==> config.mk <==
export PLATFORM = ihp-sg13g2
export DESIGN_NAME = tnn_feature_tx
export DESIGN_NICKNAME = d
export VERILOG_FILES = /design/src/rtl/tnn_feature_tx.sv
export SDC_FILE = /design/constraint.sdc
export NUM_CORES = 1
export LEC_CHECK = 0
export ABC_CLOCK_PERIOD_IN_PS = 2350
export BUFFER_PORTS_ARGS = -buffer_cell sg13g2_buf_4
export CELL_PAD_IN_SITES_DETAIL_PLACEMENT = 0
export CELL_PAD_IN_SITES_GLOBAL_PLACEMENT = 1
export CORE_MARGIN = 20
export CORE_UTILIZATION = 45
export CTS_BUF_LIST = sg13g2_buf_4
export CTS_CLUSTER_DIAMETER = 200
export CTS_CLUSTER_SIZE = 8
export DETAILED_ROUTE_END_ITERATION = 7
export GPL_ROUTABILITY_DRIVEN = 0
export PLACE_DENSITY_LB_ADDON = 0.1
export REMOVE_ABC_BUFFERS = 1
export SLEW_MARGIN = 20
export SYNTH_ARGS = -nofsm -noshare
export SYNTH_HDL_FRONTEND = slang
export SYNTH_SLANG_ARGS = --single-unit
export TNS_END_PERCENT = 20
==> constraint.sdc <==
create_clock -name clk -period 2.35 [get_ports clk]
set_clock_uncertainty 0.2 [all_clocks]
set_input_delay 0.235 -clock clk [delete_from_list [all_inputs] [get_ports clk]]
set_output_delay 0.235 -clock clk [all_outputs]
set_load 0.03 [all_outputs]
==> src/rtl/tnn_feature_tx.sv <==
// tnn_feature_tx: quantizing front-end for the 3x3-bit TNN classifier cores.
// It collects three raw samples per frame (a, b, c), turns each into a 3-bit
// code by counting how many per-feature thresholds the sample reaches, and
// hands the packed vector to the classifier over a valid/ready handshake.
//
// Ports:
//   clk, rst_n          clock, synchronous active-low reset
//   s_valid/s_ready     raw sample handshake (s_ready registered from state)
//   s_data, s_last      raw unsigned sample, marks the c sample of a frame
//   m_valid/m_ready     quantized vector handshake
//   m_a, m_b, m_c       quantized codes (drive classifier input_a/b/c)
//   thr_we, thr_sel,    threshold write port: feature 0..2, level 1..7
//   thr_idx, thr_data
//   vec_cnt             number of vectors handed off (wrapping)
//   err_frame           one-cycle pulse on a framing error
module tnn_feature_tx #(
    parameter int unsigned RAW_W = 8,
    parameter int unsigned CNT_W = 16
) (
    input  logic             clk,
    input  logic             rst_n,
    input  logic             s_valid,
    output logic             s_ready,
    input  logic [RAW_W-1:0] s_data,
    input  logic             s_last,
    output logic             m_valid,
    input  logic             m_ready,
    output logic [2:0]       m_a,
    output logic [2:0]       m_b,
    output logic [2:0]       m_c,
    input  logic             thr_we,
    input  logic [1:0]       thr_sel,
    input  logic [2:0]       thr_idx,
    input  logic [RAW_W-1:0] thr_data,
    output logic [CNT_W-1:0] vec_cnt,
    output logic             err_frame
);

    typedef enum logic [1:0] {
        COL_A = 2'd0,
        COL_B = 2'd1,
        COL_C = 2'd2,
        HOLD  = 2'd3
    } state_t;

    state_t state;

    // Threshold table; only rows 0..2 and levels 1..7 are ever written or read.
    logic [RAW_W-1:0] thr [4][8];

    logic [2:0] a_q;
    logic [2:0] b_q;
    logic [1:0] fsel_c;
    logic [2:0] code_c;
    logic       accept_c;

    assign accept_c = s_valid & s_ready;

    // Quantize the incoming sample against the thresholds of the feature
    // selected by the current collection state.
    always_comb begin
        fsel_c = 2'd0;
        code_c = 3'd0;
        case (state)
            COL_B:   fsel_c = 2'd1;
            COL_C:   fsel_c = 2'd2;
            default: fsel_c = 2'd0;
        endcase
        for (int k = 1; k < 8; k++) begin
            if (s_data >= thr[fsel_c][k]) begin
                code_c = code_c + 3'd1;
            end
        end
    end

    // Threshold storage; an accept in the same cycle sees the pre-write value.
    always_ff @(posedge clk) begin
        if (!rst_n) begin
            for (int f = 0; f < 4; f++) begin
                for (int k = 0; k < 8; k++) begin
                    thr[f][k] <= RAW_W'(k) << (RAW_W - 3);
                end
            end
        end else if (thr_we && (thr_sel != 2'd3) && (thr_idx != 3'd0)) begin
            thr[thr_sel][thr_idx] <= thr_data;
        end
    end

    // Frame collection FSM with registered handshake and status outputs.
    always_ff @(posedge clk) begin
        if (!rst_n) begin
            state     <= COL_A;
            s_ready   <= 1'b1;
            m_valid   <= 1'b0;
            m_a       <= 3'd0;
            m_b       <= 3'd0;
            m_c       <= 3'd0;
            a_q       <= 3'd0;
            b_q       <= 3'd0;
            vec_cnt   <= '0;
            err_frame <= 1'b0;
        end else begin
            err_frame <= 1'b0;
            case (state)
                COL_A: begin
                    if (accept_c) begin
                        if (s_last) begin
                            err_frame <= 1'b1;
                        end else begin
                            a_q   <= code_c;
                            state <= COL_B;
                        end
                    end
                end
                COL_B: begin
                    if (accept_c) begin
                        if (s_last) begin
                            err_frame <= 1'b1;
                            state     <= COL_A;
                        end else begin
                            b_q   <= code_c;
                            state <= COL_C;
                        end
                    end
                end
                COL_C: begin
                    if (accept_c) begin
                        if (s_last) begin
                            // Outputs only change when a full frame lands, so
                            // they keep the last vector while the next collects.
                            m_a     <= a_q;
                            m_b     <= b_q;
                            m_c     <= code_c;
                            m_valid <= 1'b1;
                            s_ready <= 1'b0;
                            state   <= HOLD;
                        end else begin
                            err_frame <= 1'b1;
                            state     <= COL_A;
                        end
                    end
                end
                HOLD: begin
                    if (m_valid && m_ready) begin
                        m_valid <= 1'b0;
                        s_ready <= 1'b1;
                        vec_cnt <= vec_cnt + CNT_W'(1);
                        state   <= COL_A;
                    end
                end
                default: begin
                    state   <= COL_A;
                    s_ready <= 1'b1;
                    m_valid <= 1'b0;
                end
            endcase
        end
    end

endmodule

==> ihp-sg13g2_excerpts/config.mk <==
# Some lines of ihp-sg13g2/config.mk
# A value set with ?= is a default, which the design's own settings replace.
export DONT_USE_CELLS += \
sg13g2_lgcp_1 \
sg13g2_sighold \
sg13g2_slgcp_1 \
sg13g2_dfrbp_2
export CORE_MARGIN ?= 17.5
export PLACE_DENSITY ?= 0.65
export MIN_ROUTING_LAYER    ?= Metal2
export MAX_ROUTING_LAYER    ?= Metal5
==> ihp-sg13g2_excerpts/tech.lef <==
# Some lines of ihp-sg13g2/lef/sg13g2_tech.lef
LAYER Metal2
  TYPE ROUTING ;
  DIRECTION VERTICAL ;
  PITCH 0.48 ;
  WIDTH 0.20 ;
END Metal2
LAYER Metal3
  TYPE ROUTING ;
  DIRECTION HORIZONTAL ;
  PITCH 0.42 ;
  WIDTH 0.20 ;
END Metal3
LAYER Metal4
  TYPE ROUTING ;
  DIRECTION VERTICAL ;
  PITCH 0.48 ;
  WIDTH 0.20 ;
END Metal4
LAYER Metal5
  TYPE ROUTING ;
  DIRECTION HORIZONTAL ;
  PITCH 0.42 ;
  WIDTH 0.20 ;
END Metal5
# Some lines of ihp-sg13g2/lef/sg13g2_stdcell.lef
SITE CoreSite
  CLASS CORE ;
  SIZE 0.48 BY 3.78 ;
END CoreSite
==> ihp-sg13g2_excerpts/setRC.tcl <==
# Some lines of ihp-sg13g2/setRC.tcl
# Resistance in kohm and capacitance in pF, per um of wire. Final timing uses extracted values instead.
set_layer_rc -layer Metal2 -resistance 2.53519E-03 -capacitance 1.69121E-04
set_layer_rc -layer Metal3 -resistance 1.54329E-03 -capacitance 1.82832E-04
set_layer_rc -layer Metal4 -resistance 6.31424E-04 -capacitance 1.66454E-04
set_layer_rc -layer Metal5 -resistance 6.84051E-04 -capacitance 8.57431E-05
set_wire_rc -signal -resistance 2.07259E-03 -capacitance 1.73072E-04
set_wire_rc -clock -resistance 2.48603E-03 -capacitance 1.44812E-04
==> ihp-sg13g2_excerpts/cells.lib <==
/* An excerpt, not the whole library; the values are those that the flow read. Cells: for some kinds
   of gate, the type with the most total area after synthesis of the first run. Some cells of the
   worst setup path after synthesis of the first run are included. Some of that path's arcs have
   their delay table, with only the index points near the path's slews and loads. Other cells,
   attributes and tables are omitted. */
/* ihp-sg13g2/lib/sg13g2_stdcell_typ_1p20V_25C.lib */
library (sg13g2_stdcell_typ_1p20V_25C) {
  delay_model : table_lookup;
  capacitive_load_unit (1,pf);
  leakage_power_unit : "1pW";
  time_unit : "1ns";
  voltage_unit : "1V";
  input_threshold_pct_fall : 50;
  input_threshold_pct_rise : 50;
  nom_temperature : 25;
  nom_voltage : 1.2;
  output_threshold_pct_fall : 50;
  output_threshold_pct_rise : 50;
  slew_lower_threshold_pct_fall : 20;
  slew_lower_threshold_pct_rise : 20;
  slew_upper_threshold_pct_fall : 80;
  slew_upper_threshold_pct_rise : 80;
  operating_conditions (sg13g2_stdcell_typ_1p20V_25C) {
    process : 1;
    temperature : 25;
    voltage : 1.2;
  }
  lu_table_template (TIMING_DELAY_7x7ds1) {
    variable_1 : input_net_transition;
    variable_2 : total_output_net_capacitance;
  }
  cell (sg13g2_and3_2) {
    area : 12.7008;
    pin (X) {
      direction : "output";
      function : "(A*B*C)";
      max_capacitance : 0.6;
      timing () {
        related_pin : "C";
        timing_sense : positive_unate;
        timing_type : combinational;
        cell_rise (TIMING_DELAY_7x7ds1) {
          index_1 ("0.0186, 0.0966");
          index_2 ("0.001, 0.0468, 0.078");
          values ( \
            "0.125011, 0.213921, 0.259106", \
            "0.155033, 0.24422, 0.289768" \
          );
        }
      }
    }
    pin (A) {
      direction : "input";
      capacitance : 0.00255446;
    }
    pin (B) {
      direction : "input";
      capacitance : 0.00252396;
    }
    pin (C) {
      direction : "input";
      capacitance : 0.00252784;
    }
  }
  cell (sg13g2_buf_2) {
    area : 9.072;
    pin (X) {
      direction : "output";
      function : "A";
      max_capacitance : 0.6;
      timing () {
        related_pin : "A";
        timing_sense : positive_unate;
        timing_type : combinational;
        cell_rise (TIMING_DELAY_7x7ds1) {
          index_1 ("0.0186, 0.0966");
          index_2 ("0.001, 0.0468");
          values ( \
            "0.0560683, 0.126202", \
            "0.0935084, 0.164723" \
          );
        }
      }
    }
    pin (A) {
      direction : "input";
      capacitance : 0.00261926;
    }
  }
  cell (sg13g2_dfrbpq_1) {
    area : 48.9888;
    cell_leakage_power : 510.516;
    pin (Q) {
      direction : "output";
      function : "IQ";
      max_capacitance : 0.3;
      timing () {
        related_pin : "CLK";
        timing_sense : non_unate;
        timing_type : rising_edge;
        cell_rise (TIMING_DELAY_7x7ds1) {
          index_1 ("0.0186, 0.0966");
          index_2 ("0.001, 0.0234");
          values ( \
            "0.156312, 0.221556", \
            "0.193883, 0.259702" \
          );
        }
      }
    }
    pin (CLK) {
      direction : "input";
      capacitance : 0.00276968;
    }
    pin (D) {
      direction : "input";
      capacitance : 0.00141962;
    }
    pin (RESET_B) {
      direction : "input";
      capacitance : 0.00508666;
    }
    ff (IQ,IQN) {
      clear : "RESET_B'";
      clocked_on : "CLK";
      next_state : "D";
    }
  }
  cell (sg13g2_mux2_1) {
    area : 18.144;
    cell_leakage_power : 246.339;
    pin (X) {
      direction : "output";
      function : "(!S*A0)+(S*A1)";
      max_capacitance : 0.3;
    }
    pin (A0) {
      direction : "input";
      capacitance : 0.00278055;
    }
    pin (A1) {
      direction : "input";
      capacitance : 0.00288461;
    }
    pin (S) {
      direction : "input";
      capacitance : 0.00505031;
    }
  }
  cell (sg13g2_nand2_1) {
    area : 7.2576;
    pin (Y) {
      direction : "output";
      function : "!(A*B)";
      max_capacitance : 0.3;
      timing () {
        related_pin : "B";
        timing_sense : negative_unate;
        timing_type : combinational;
        cell_fall (TIMING_DELAY_7x7ds1) {
          index_1 ("0.0186, 0.0966, 0.174");
          index_2 ("0.001, 0.0234, 0.039");
          values ( \
            "0.0350609, 0.128175, 0.191859", \
            "0.0596944, 0.16506, 0.229528", \
            "0.0739712, 0.196359, 0.264002" \
          );
        }
      }
    }
    pin (A) {
      direction : "input";
      capacitance : 0.00288593;
    }
    pin (B) {
      direction : "input";
      capacitance : 0.00297812;
    }
  }
  cell (sg13g2_nor2_1) {
    area : 7.2576;
    pin (Y) {
      direction : "output";
      function : "!(A+B)";
      max_capacitance : 0.3;
      timing () {
        related_pin : "B";
        timing_sense : negative_unate;
        timing_type : combinational;
        cell_rise (TIMING_DELAY_7x7ds1) {
          index_1 ("0.0186, 0.0966");
          index_2 ("0.001, 0.0234");
          values ( \
            "0.0354437, 0.167884", \
            "0.0583183, 0.203188" \
          );
        }
      }
    }
    pin (A) {
      direction : "input";
      capacitance : 0.00304068;
    }
    pin (B) {
      direction : "input";
      capacitance : 0.00291906;
    }
  }
  cell (sg13g2_o21ai_1) {
    area : 9.072;
    cell_leakage_power : 126.64;
    pin (Y) {
      direction : "output";
      function : "!((A1+A2)*B1)";
      max_capacitance : 0.3;
    }
    pin (A1) {
      direction : "input";
      capacitance : 0.00337155;
    }
    pin (A2) {
      direction : "input";
      capacitance : 0.0033406;
    }
    pin (B1) {
      direction : "input";
      capacitance : 0.00320963;
    }
  }
}
Use of the excerpt's cells after synthesis of the first run:

Instances and area
* dfrbpq_1: count 204, total area 9993.7 µm²
* mux2_1: count 127, total area 2304.3 µm²
* o21ai_1: count 181, total area 1642.0 µm²
* nand2_1: count 206, total area 1495.1 µm²
* nor2_1: count 97, total area 704.0 µm²
* buf_2: count 15, total area 136.1 µm²
* and3_2: count 1, total area 12.7 µm²
* other types (28): count 539, total area 5284.7 µm²
* all cells: count 1370, total area 21572.6 µm²

Worst setup path after synthesis of the first run, arc by arc:

OpenSTA, ideal clock, no wires.

* path kind: reg-to-reg
* launch clock arrival: 0.0000 ns

Arcs
* dfrbpq_1: pins CLK -> Q, edge in and out rise -> rise, input transition 0.0000 ns, output load 0.0173 pF, arc delay 0.1948 ns, output arrival 0.1948 ns
* buf_16: pins A -> X, edge in and out rise -> rise, input transition 0.0798 ns, output load 0.0486 pF, arc delay 0.0951 ns, output arrival 0.2899 ns
* buf_16: pins A -> X, edge in and out rise -> rise, input transition 0.0287 ns, output load 0.0592 pF, arc delay 0.0724 ns, output arrival 0.3623 ns
* and4_1: pins C -> X, edge in and out rise -> rise, input transition 0.0290 ns, output load 0.0027 pF, arc delay 0.1456 ns, output arrival 0.5079 ns
* buf_2: pins A -> X, edge in and out rise -> rise, input transition 0.0398 ns, output load 0.0138 pF, arc delay 0.0859 ns, output arrival 0.5938 ns
* and3_1: pins C -> X, edge in and out rise -> rise, input transition 0.0405 ns, output load 0.0027 pF, arc delay 0.1167 ns, output arrival 0.7105 ns
* buf_2: pins A -> X, edge in and out rise -> rise, input transition 0.0352 ns, output load 0.0139 pF, arc delay 0.0838 ns, output arrival 0.7943 ns
* and4_1: pins D -> X, edge in and out rise -> rise, input transition 0.0405 ns, output load 0.0113 pF, arc delay 0.1857 ns, output arrival 0.9800 ns
* nand3_1: pins C -> Y, edge in and out rise -> fall, input transition 0.0732 ns, output load 0.0105 pF, arc delay 0.1344 ns, output arrival 1.1144 ns
* nor2_2: pins B -> Y, edge in and out fall -> rise, input transition 0.1316 ns, output load 0.0077 pF, arc delay 0.0832 ns, output arrival 1.1976 ns
* and2_1: pins B -> X, edge in and out rise -> rise, input transition 0.0687 ns, output load 0.0108 pF, arc delay 0.1210 ns, output arrival 1.3186 ns
* and3_2: pins C -> X, edge in and out rise -> rise, input transition 0.0602 ns, output load 0.0113 pF, arc delay 0.1611 ns, output arrival 1.4797 ns
* nand3_1: pins C -> Y, edge in and out rise -> fall, input transition 0.0537 ns, output load 0.0105 pF, arc delay 0.1273 ns, output arrival 1.6070 ns
* nor2_2: pins B -> Y, edge in and out fall -> rise, input transition 0.1316 ns, output load 0.0082 pF, arc delay 0.0852 ns, output arrival 1.6922 ns
* nand2_1: pins B -> Y, edge in and out rise -> fall, input transition 0.0706 ns, output load 0.0050 pF, arc delay 0.0698 ns, output arrival 1.7620 ns
* xor2_1: pins B -> X, edge in and out fall -> fall, input transition 0.0661 ns, output load 0.0028 pF, arc delay 0.1050 ns, output arrival 1.8671 ns
* nor2_1: pins B -> Y, edge in and out fall -> rise, input transition 0.0532 ns, output load 0.0014 pF, arc delay 0.0481 ns, output arrival 1.9152 ns

* data arrival time: 1.9152 ns
* required time: 2.0274 ns
* slack: 0.1122 ns

==> qor.csv, run 1 <==
stage,metric,value,unit
run_status,status,finished with violations,
run_status,failing checks,setup timing,
critical_path,CP Class,register to register,
power,P_int,5360,uW
hold_path,Hold Path Sink,thr[2][42]$_SDFFCE_PN0P_,
power,Sw Ratio,0.172,
hold_path,hold path depth,4,
route,Metal3 WL,19.3,mm
route,Via Count,10200,
route,antenna-violating nets left,0,
critical_path,"reg-to-reg slack, setup",-70,ps
critical_path,CP dominant cell by count,a221oi_1,
logic_synthesis,#FFs+latches synth,204,
power,Clock Power Share,0.204,
power,Flop pwr share,0.714,
global_route,first-pass GRT wire length,67.8,mm
die,row count,57,
sta,min Tclk post-route,2420,ps
power,Comb pwr share,0.082,
cells_and_area,share of layout cells above drive strength 1,0.0878,
critical_path,Crit path max-delay family,compound AO/OA/AOI/OAI gates,
critical_path,"slowest stage delay, CP",230,ps
critical_path,CP Max Fanout,7,
placement,Detail Placement HPWL,35.4,mm
global_route,largest net degree at the start of global routing,9,
route,vias per std cell,5.68,
cells_and_area,Fill cells,2687,
logic_synthesis,Synth area leaders,"dfrbpq_1 46%, mux2_1 11%, o21ai_1 7.6%, nand2_1 6.9%, nand3_1 4.2%",
power,P_sw,1110,uW
placement,port bufs,54,
clock_tree,clock sink total,204,
route,Routed Metal2 length,24.6,mm
flow_run,max cap viols,0,
die,Tap Count,0,
sta,max-fanout violation count,0,
placement,pre-CTS setup slack,-99.3,ps
clock_tree,CTS Buffer Depth,3,
global_route,vias in the first global route,10100,
clock_tree,"Reg clk slew, reported paths",60,ps
critical_path,Critical Path AT,2500,ps
logic_synthesis,Yosys top cell by area,dfrbpq_1,
logic_synthesis,synthesized area per cell,15.7,um^2
route,Post-Route WL,44.5,mm
cells_and_area,area grow syn2layout,18.8,%
power,Leak Pwr,1.45,uW
global_route,grt total ovfl,0,
route,wire length on Metal4,713,um
logic_synthesis,"Warnings, synthesis",1,
die,DIE AREA,0.0671,mm^2
die,CORE AREA,0.0471,mm^2
logic_synthesis,Post-Syn Area,0.0216,mm^2
route,Routed WL per cell,24.7,um
logic_synthesis,Syn Inst Count,1370,
sta,RSZ-0062 raised after global routing,yes,
die,Die Ht,259,um
critical_path,RR Endpoint,a_q[2]$_SDFFE_PN0P_,
route,DRT iter0 DRCs,562,
route,DRC,0,
sta,Rel. slew slack,0.818,
sta,f_max,414,MHz
critical_path,Worst Reg2Reg Path Length in Cells,17,
clock_tree,clock root cell,buf_4,
critical_path,CP Launch Type,register,
sta,part of the cycle the worst path needs,1.03,
power,Max VDD drop,4.66,mV
sta,setup ws final,-66.0,ps
global_route,total track usage,0.0868,
critical_path,Worst setup EP type,register,
cells_and_area,ANT cells,0,
hold_path,Hold Path Class,input port to register,
hold_path,min-delay src,thr_sel[0],
sta,"Slew Viols, Final",0,
logic_synthesis,Synth cell types,35,
die,# IOs,55,
critical_path,Bufs and invs on worst path,5,
power,Pwr Density,253,mW/mm^2
die,initial core utilization,0.458,
sta,worst slew pin tran,456,ps
critical_path,Crit-path slowest cell,a221oi_1,
clock_tree,clock latency at the later pin of the worst-skew pair,390,ps
logic_synthesis,Synth top area share,0.463,
clock_tree,CTS HTree Levels,2,
route,Detailed Routing Iterations Pass 1,5,
critical_path,crit-path cells,"buf_8, buf_16, mux2_1, mux2_1, and3_1, a22oi_1, a221oi_1, a221oi_1, buf_2, xnor2_1, xnor2_1, buf_2, buf_1, a221oi_1, nor3_1, a22oi_1, nor2_2",
sta,Final setup viols,8,
die,DIE WIDTH,259,um
critical_path,worst r2r src,state[0]$_SDFFE_PN0P_,
clock_tree,total CTS buffers,31,
logic_synthesis,sequential cell area fraction in the yosys report,0.463,
cells_and_area,Post-layout nets,1826,
sta,Final Hold Violating Endpoints,0,
clock_tree,CTS tree,done,
critical_path,Worst Path Required,2430,ps
global_route,initial antenna violation count,0,
sta,Setup TNS,-294,ps
power,Pwr Total,6470,uW
[repair_timing]
item,4_1_cts,5_1_grt
pin swaps,16,13
setup buffers,5,7
gates resized for setup,9,12
hold endpoints to repair,61,0
endpoints found under the setup margin,9,11
hold buffers,15,0
[cells in the mapped netlist, drive strengths merged]
cell type and count:
o21ai 181, and3 11, nand3 101, mux2 127, inv 30, xor2 6, a21o 11, nand3b 2
xnor2 15, tiehi 1, and2 18, or2 6, a21oi 76, nor3 43, nor2 100, nand2b 50
dfrbpq 204, a22oi 17, nor4 5, and4 2, or3 3, nand4 12, a221oi 15, buf 113
nand2 206, nor2b 15
[metal layers]
metal / vias to the layer above / GRT usage / part of all wire
Metal1: 5539 / - / -
Metal2: 4530 / 0.216 / 0.55
Metal3: 146 / 0.139 / 0.43
Metal4: 2 / 0 / 0.016
Metal5: - / 0 / 0.000045
[layout make-up]
class                      count  area, um^2  share of cell area
multi-input combinational   1022       10300               0.403
sequential                   204       10000               0.390
timing repair buffer         306        3160               0.123
tie                          204        1480              0.0578
clock buffer                  33         479              0.0187
inverter                      30         163             0.00637
clock inverter                 1        10.9            0.000425
[logic make-up (layout without fill, tap and decap cells)]
| kind of cell | count (synthesis) | count (layout) | share of synthesized area |
|---|---|---|---|
| mux | 127 | 127 | 0.107 |
| compound gates | 300 | 300 | 0.134 |
| simple gates | 574 | 574 | 0.222 |
| buf+inv | 143 | 370 | 0.0599 |
| xor+xnor | 21 | 21 | 0.0141 |
| other cells | 1 | 204 | 0.000336 |
| flops | 204 | 204 | 0.463 |
[power by group through the flow]
stage | sequential, uW | combinational, uW | clock (uW)
CTS | 4620 | 518 | 1350
global placement | 4690 | 491 | 0
detailed placement | 4690 | 494 | 0
global route | 4610 | 585 | 1470
floorplan | 4720 | 285 | 0
finish | 4620 | 534 | 1320
[sequential cells by signal, summed over array words and instances, names as in the netlist]
signal / count
thr: 168
vec_cnt: 16
a_q: 3
b_q: 3
m_a: 3
m_b: 3
m_c: 3
state: 2
err_frame: 1
m_valid: 1
s_ready: 1
[tightest hold or removal path: stages]
cell	delay, ps
buf_4	90
nor2b_1	70
nand2_1	130
o21ai_1	80
[placed cells by master (no fill, tap or decap), drive strengths merged]
| master | Yosys | final |
|---|---|---|
| nand2 | 206 | 206 |
| buf | 113 | 324 |
| nor2 | 100 | 100 |
| a21oi | 76 | 76 |
| or2 | 6 | 6 |
| xor2 | 6 | 6 |
| xnor2 | 15 | 15 |
| nor4 | 5 | 5 |
| dlygate4sd3 | 0 | 15 |
| or3 | 3 | 3 |
| a221oi | 15 | 15 |
| nand2b | 50 | 50 |
| nand3b | 2 | 2 |
| and2 | 18 | 18 |
| tiehi | 1 | 204 |
| and4 | 2 | 2 |
| dfrbpq | 204 | 204 |
| nor3 | 43 | 43 |
| nand4 | 12 | 12 |
| a21o | 11 | 11 |
| a22oi | 17 | 17 |
| mux2 | 127 | 127 |
| inv | 30 | 31 |
| nor2b | 15 | 15 |
| and3 | 11 | 11 |
| o21ai | 181 | 181 |
| nand3 | 101 | 101 |
[through the flow]
| step | util | area, um^2 | hold slack (ps) | std cells |
|---|---|---|---|---|
| after global placement | 0.524 | 24700 | 75.6 | 1739 |
| after floorplan | - | 21900 | 65.7 | 1460 |
| final | 0.544 | 25600 | 39.5 | 1800 |
| after global routing | 0.544 | 25600 | 22.1 | 1800 |
| after CTS | 0.542 | 25500 | 15.9 | 1793 |
| after detailed placement | 0.524 | 24700 | 82.9 | 1739 |
[worst max path at each step]
stage / startpoint / cells past startpoint / slack (ps) / endpoint
finish: state[0]$_SDFFE_PN0P_ / 17 / -70 / a_q[2]$_SDFFE_PN0P_
global route: state[0]$_SDFFE_PN0P_ / 17 / -230 / a_q[2]$_SDFFE_PN0P_
CTS: state[0]$_SDFFE_PN0P_ / 15 / -60 / b_q[1]$_SDFFE_PN0P_
detailed placement: state[0]$_SDFFE_PN0P_ / 15 / -100 / a_q[0]$_SDFFE_PN0P_
global placement: state[0]$_SDFFE_PN0P_ / 15 / -50 / b_q[0]$_SDFFE_PN0P_
floorplan: state[0]$_SDFFE_PN0P_ / 12 / -1970 / m_c[1]$_SDFFE_PN0P_
(Power assumes the default switching activity.)
==> inputs of run 2 (changes only) <==
Settings changed: CORE_UTILIZATION 45 to 44, CTS_BUF_LIST sg13g2_buf_4 to default.
==> run 2 against run 1 <==
  * Wire length is 2.0% higher
  * Highest routed layer is now Metal4
  * Clock-buffer cell count stayed put
  * Utilization is 1.5 points higher
  * Via count is 2.4% higher
  * Critical path depth is 2 lower
  * Non-clock buffer count is 3 lower
  * Worst hold slack hardly changed
  * Flip-flop and latch count stayed put
  * Final cell count is 0.17% lower
  * Sequential share of layout area is 1.5 points lower
  * Power is 26% higher
  * The run still ends with setup timing unresolved
  * Sequential power is 0.9% higher
==> qor.csv, run 2 (synthesized netlist as in run 1, its figures left out) <==
stage,metric,value,unit,change
run_status,status,finished with violations,,
run_status,failing checks,setup timing,,
route,Detailed Routing Iterations Pass 1,5,,unchanged
global_route,initial antenna violation count,0,,unchanged
route,Metal3 WL,19.8,mm,+2.5%
route,Post-Route WL,45.5,mm,+2.0%
cells_and_area,Largest register FFs,168,,unchanged
critical_path,CP Class,register to register,,
die,# IOs,55,,unchanged
sta,min Tclk post-route,2440,ps,+24.4 ps
cells_and_area,ANT cells,0,,unchanged
route,Routed Metal2 length,24.8,mm,+1.1%
route,Via Count,10500,,+2.4%
route,Top Layer Used,Metal4,,
global_route,vias in the first global route,10400,,+2.7%
route,antenna-violating nets left,0,,unchanged
placement,port bufs,54,,unchanged
power,Leak Pwr,1.45,uW,+0.39%
critical_path,Worst setup EP type,register,,
cells_and_area,Post-Layout Inst Area,0.0266,mm^2,+3.9%
clock_tree,clock sink total,204,,unchanged
sta,Final setup viols,9,,+1
critical_path,RR Endpoint,m_c[0]$_SDFFE_PN0P_,,
cells_and_area,share of layout cells above drive strength 1,0.0946,,+0.00682
clock_tree,CTS HTree Levels,2,,unchanged
sta,max-fanout violation count,0,,unchanged
cells_and_area,Largest Register,thr,,
die,row count,57,,unchanged
hold_path,Hold Path Class,input port to register,,
critical_path,Worst Path Required,2330,ps,-100 ps
die,DIE WIDTH,261,um,+0.95%
clock_tree,clock root cell,buf_8,,
global_route,total track usage,0.0865,,-0.000262
power,Max VDD drop,9.10,mV,+95%
critical_path,"reg-to-reg slack, setup",-90,ps,-20 ps
critical_path,worst r2r src,state[0]$_SDFFE_PN0P_,,
route,vias per std cell,5.82,,+2.6%
sta,worst slew pin tran,403,ps,-52.6 ps
hold_path,hold path depth,4,,unchanged
clock_tree,total CTS buffers,31,,unchanged
placement,"Cell Area, Placed",0.0248,mm^2,+0.43%
sta,part of the cycle the worst path needs,1.04,,+0.0104
cells_and_area,"commonest non-fill, non-tap cells in the layout","204 x nand2_1, 204 x tiehi, 203 x dfrbpq_1",,
sta,setup ws final,-90.4,ps,-24.4 ps
die,Die Ht,261,um,+0.95%
route,wire length on Metal4,873,um,+22%
die,CORE AREA,0.0476,mm^2,+1.1%
power,Pwr Density,306,mW/mm^2,+21%
global_route,grt total ovfl,0,,unchanged
sta,Final Hold Violating Endpoints,0,,unchanged
critical_path,CP Launch Type,register,,
flow_run,max cap viols,0,,unchanged
critical_path,Critical Path AT,2420,ps,-80 ps
sta,worst hold slack,39.5,ps,+0.0356 ps
sta,"Slew Viols, Final",0,,unchanged
die,Tap Count,0,,unchanged
route,Routed WL per cell,25.3,um,+2.2%
critical_path,CP Max Fanout,8,,+1
sta,Rel. slew slack,0.839,,+0.0210
cells_and_area,area grow syn2layout,23.4,%,
clock_tree,CTS tree,done,,
cells_and_area,Post-layout nets,1823,,-0.16%
hold_path,min-delay src,thr_sel[1],,
global_route,first-pass GRT wire length,70.3,mm,+3.6%
route,DRC,0,,unchanged
clock_tree,clock latency at the later pin of the worst-skew pair,310,ps,-80 ps
die,initial core utilization,0.453,,-0.00498
critical_path,Worst Reg2Reg Path Length in Cells,15,,-2
clock_tree,"Reg clk slew, reported paths",30,ps,-30 ps
clock_tree,CTS Buffer Depth,3,,unchanged
global_route,largest net degree at the start of global routing,9,,unchanged
route,DRT iter0 DRCs,532,,-5.3%
hold_path,Hold Path Sink,thr[0][27]$_SDFFCE_PN0P_,,
sta,f_max,410,MHz,-1.0%
sta,RSZ-0062 raised after global routing,yes,,
cells_and_area,Top Registers,"thr x168, vec_cnt x16",,
placement,Detail Placement HPWL,35.2,mm,-0.62%
die,DIE AREA,0.0683,mm^2,+1.9%
## run 2: cell types whose count changed in the layout (fill, tap and decap cells not counted), sizes merged
cell | before | now
dlygate4sd3 | 15 | 10
buf | 324 | 326
## run 2: metal layers
layer | up-vias | global-route usage
Metal5 | - | 0
Metal4 | 0 | 0.00113
Metal3 | 146 | 0.137
Metal2 | 4772 | 0.217
Metal1 | 5543 | -
## run 2: critical path, cell delays in order (launching register included)
cell and delay [ps]:
dfrbpq_2 220, buf_8 90, buf_16 70, mux2_1 150, mux2_1 130, a21o_1 130
a22oi_1 80, a221oi_1 130, a221oi_1 250, xnor2_1 150, xnor2_1 210, buf_2 170
buf_4 120, and3_1 110, o21ai_1 60, nand4_1 40
## run 2: what timing repair did
| action | in CTS | in global routing |
|---|---|---|
| setup buffers | 10 | 4 |
| resized for setup | 13 | 19 |
| hold endpoints to repair | 42 | 0 |
| pin swaps | 16 | 38 |
| hold buffers | 10 | 0 |
| setup endpoints to repair | 9 | 11 |
## run 2: worst max-delay path by stage
stage,start,endpoint,slack (ps),cells after the start
after global routing,state[0]$_SDFFE_PN0P_,a_q[0]$_SDFFE_PN0P_,-240,16
after global placement,state[0]$_SDFFE_PN0P_,m_c[0]$_SDFFE_PN0P_,-60,16
final,state[0]$_SDFFE_PN0P_,m_c[0]$_SDFFE_PN0P_,-90,15
after detailed placement,state[1]$_SDFFE_PN0P_,b_q[1]$_SDFFE_PN0P_,-180,17
after CTS,state[0]$_SDFFE_PN0P_,m_c[1]$_SDFFE_PN0P_,-60,15
after floorplan,state[0]$_SDFFE_PN0P_,m_c[1]$_SDFFE_PN0P_,-1970,12
## run 2: cell type report
type,instances,area (um^2)
clock inverter,1,10.9
tie,204,1480
sequential,204,10000
multi-input combinational,1022,10300
inverter,30,163
clock buffer,33,1390
timing repair buffer,303,3250
fill,2656,21000
## run 2: metrics by stage
| step | util | total power [uW] | std cells | setup slack [ps] | setup TNS (ps) |
|---|---|---|---|---|---|
| after floorplan | - | 5000 | 1460 | -1970 | -43690 |
| after global placement | 0.520 | 5200 | 1738 | -59.6 | -449 |
| after detailed placement | 0.520 | 5200 | 1739 | -182 | -1240 |
| after CTS | 0.556 | 8160 | 1793 | -60.8 | -486 |
| after global routing | 0.560 | 8350 | 1797 | -242 | -2100 |
| final | 0.560 | 8140 | 1797 | -90.4 | -667 |
## run 2: power by group
group | total [uW] | internal, uW | switching (uW)
logic | 549 | 234 | 315
registers | 4660 | 4640 | 10.5
clock network | 2940 | 1880 | 1060
total | 8140 | 6760 | 1380
==> inputs of run 3 (changes only) <==
Settings changed: MAX_ROUTING_LAYER from default to Metal4.
==> run 3 against run 2 <==
  * Clock power barely moved
  * Flip-flop and latch count did not move
  * Fmax rose by 0.17%
  * Via count fell by 0.65%
  * The run still ends with setup timing unresolved
  * Global-route usage rose by 3.3 points
  * Largest power group unchanged
  * Utilization barely moved
  * Worst setup slack improved by 4.1 ps
  * Sequential share of layout area barely moved
  * Final cell count did not move
  * Critical endpoint unchanged
  * Register-to-register slack barely moved
==> qor.csv, run 3 (synthesized netlist as in run 1, its figures left out) <==
stage,metric,value,unit,change
hold_path,Hold Path Class,input port to register,,
route,Post-Route WL,45.3,mm,-0.27%
critical_path,CP Launch Type,register,,
global_route,first-pass GRT wire length,70.5,mm,+0.28%
cells_and_area,Top Registers,"thr x168, vec_cnt x16",,
route,vias per std cell,5.78,,-0.65%
sta,Final setup viols,9,,unchanged
critical_path,Worst setup EP type,register,,
critical_path,worst r2r src,state[0]$_SDFFE_PN0P_,,
critical_path,Worst Path Required,2330,ps,about the same
flow_run,max cap viols,0,,unchanged
clock_tree,total CTS buffers,31,,unchanged
placement,Detail Placement HPWL,35.2,mm,unchanged
sta,setup ws final,-86.3,ps,+4.10 ps
cells_and_area,Largest Register,thr,,
sta,worst hold slack,41.6,ps,+2.07 ps
critical_path,"reg-to-reg slack, setup",-90,ps,about the same
global_route,grt total ovfl,0,,unchanged
die,Die Ht,261,um,unchanged
clock_tree,"Reg clk slew, reported paths",30,ps,about the same
sta,part of the cycle the worst path needs,1.04,,-0.00174
die,initial core utilization,0.453,,unchanged
die,Tap Count,0,,unchanged
power,Leak Pwr,1.45,uW,about the same
route,Routed WL per cell,25.2,um,-0.27%
route,DRT iter0 DRCs,476,,-11%
critical_path,Worst Reg2Reg Path Length in Cells,15,,unchanged
route,Detailed Routing Iterations Pass 1,4,,-1
critical_path,CP Class,register to register,,
cells_and_area,area grow syn2layout,23.3,%,about the same
global_route,total track usage,0.120,,+0.0331
critical_path,Worst Setup SP,state[0]$_SDFFE_PN0P_,,
critical_path,Critical Path End,m_c[0]$_SDFFE_PN0P_,,
clock_tree,clock latency at the later pin of the worst-skew pair,310,ps,about the same
global_route,initial antenna violation count,0,,unchanged
run_status,failing checks,setup timing,,
sta,RSZ-0062 raised after global routing,yes,,
sta,Setup TNS,-643,ps,+24.7 ps
cells_and_area,Post-layout nets,1823,,unchanged
die,DIE AREA,0.0683,mm^2,unchanged
clock_tree,CTS HTree Levels,2,,unchanged
power,Max VDD drop,8.20,mV,-9.9%
global_route,largest net degree at the start of global routing,9,,unchanged
clock_tree,CTS Buffer Depth,3,,unchanged
route,DRC,0,,unchanged
die,row count,57,,unchanged
sta,Rel. slew slack,0.823,,-0.0163
clock_tree,clock root cell,buf_8,,
die,DIE WIDTH,261,um,unchanged
cells_and_area,"commonest non-fill, non-tap cells in the layout","204 x nand2_1, 204 x tiehi, 203 x dfrbpq_1",,
clock_tree,clock sink total,204,,unchanged
route,antenna-violating nets left,0,,unchanged
power,Pwr Density,306,mW/mm^2,about the same
clock_tree,CTS tree,done,,
run_status,status,finished with violations,,
cells_and_area,Largest register FFs,168,,unchanged
sta,Final Hold Violating Endpoints,0,,unchanged
global_route,vias in the first global route,10400,,+0.65%
sta,min Tclk post-route,2440,ps,-4.10 ps
cells_and_area,ANT cells,0,,unchanged
critical_path,CP Max Fanout,8,,unchanged
placement,port bufs,54,,unchanged
critical_path,Critical Path AT,2420,ps,about the same
sta,max-fanout violation count,0,,unchanged
sta,worst slew pin tran,444,ps,+40.8 ps
route,Via Count,10400,,-0.65%
die,CORE AREA,0.0476,mm^2,unchanged
sta,f_max,410,MHz,+0.17%
sta,"Slew Viols, Final",0,,unchanged
cells_and_area,share of layout cells above drive strength 1,0.0935,,-0.00111
die,# IOs,55,,unchanged
critical_path,RR Endpoint,m_c[0]$_SDFFE_PN0P_,,
-- run 3: cell types whose count changed in the layout (fill, tap and decap cells not counted) --
cell | before | now
nor3_1 | 40 | 42
buf_4 | 64 | 63
nor3_2 | 3 | 1
buf_2 | 29 | 30
-- run 3: stage by stage --
stage | total power, uW | setup WS [ps] | util | cells | cell area [um^2]
after CTS | 8160 | -60.8 | 0.556 | 1793 | 26500
after floorplan | 5000 | -1970 | - | 1460 | 21900
final | 8140 | -86.3 | 0.559 | 1797 | 26600
after global routing | 8350 | -241 | 0.559 | 1797 | 26600
after global placement | 5200 | -59.6 | 0.520 | 1738 | 24800
after detailed placement | 5200 | -182 | 0.520 | 1739 | 24800
-- run 3: how the worst min path moves through the flow --
stage | from | end | slack [ps] | cells past startpoint
6_report | thr_sel[1] | thr[0][27]$_SDFFCE_PN0P_ | 40 | 4
5_1_grt | thr_sel[0] | thr[0][27]$_SDFFCE_PN0P_ | 30 | 4
4_1_cts | thr_sel[1] | thr[0][27]$_SDFFCE_PN0P_ | 10 | 4
3_5_place_dp | thr[2][30]$_SDFFCE_PN0P_ | thr[2][30]$_SDFFCE_PN0P_ | 80 | 2
3_3_place_gp | thr[2][44]$_SDFFCE_PN0P_ | thr[2][44]$_SDFFCE_PN0P_ | 80 | 2
2_1_floorplan | thr[2][10]$_SDFFCE_PN0P_ | thr[2][10]$_SDFFCE_PN0P_ | 70 | 2
-- run 3: critical path, stage by stage (launching register included) --
cell      delay [ps]
dfrbpq_2         220
buf_8             90
buf_16            70
mux2_1           150
mux2_1           130
a21o_1           130
a22oi_1           80
a221oi_1         130
a221oi_1         250
xnor2_1          150
xnor2_1          210
buf_2            170
buf_4            120
and3_1           110
o21ai_1           60
nand4_1           40
-- run 3: cell type report --
| type | instances | area (um^2) |
|---|---|---|
| fill | 2657 | 21000 |
| multi-input combinational | 1022 | 10300 |
| sequential | 204 | 10000 |
| timing repair buffer | 303 | 3240 |
| tie | 204 | 1480 |
| clock buffer | 33 | 1390 |
| inverter | 30 | 163 |
| clock inverter | 1 | 10.9 |
-- run 3: report_power, final --
group | switching [uW] | internal, uW | total [uW]
logic | 314 | 234 | 548
clock network | 1060 | 1880 | 2940
registers | 10.4 | 4640 | 4660
total | 1380 | 6760 | 8140
-- run 3: timing repair --
item	4_1_cts	5_1_grt
endpoints found under the hold margin	42	0
pin swaps	16	35
endpoints found under the setup margin	9	11
hold buffers	10	0
resized for setup	13	16
setup buffers	10	4
-- run 3: layer usage --
metal   routed length [um]  up-vias  track usage
Metal5                   0        -            -
Metal2               24800     4723        0.216
Metal1                   -     5541            -
Metal4                 783        0      0.00113
Metal3               19700      129        0.137
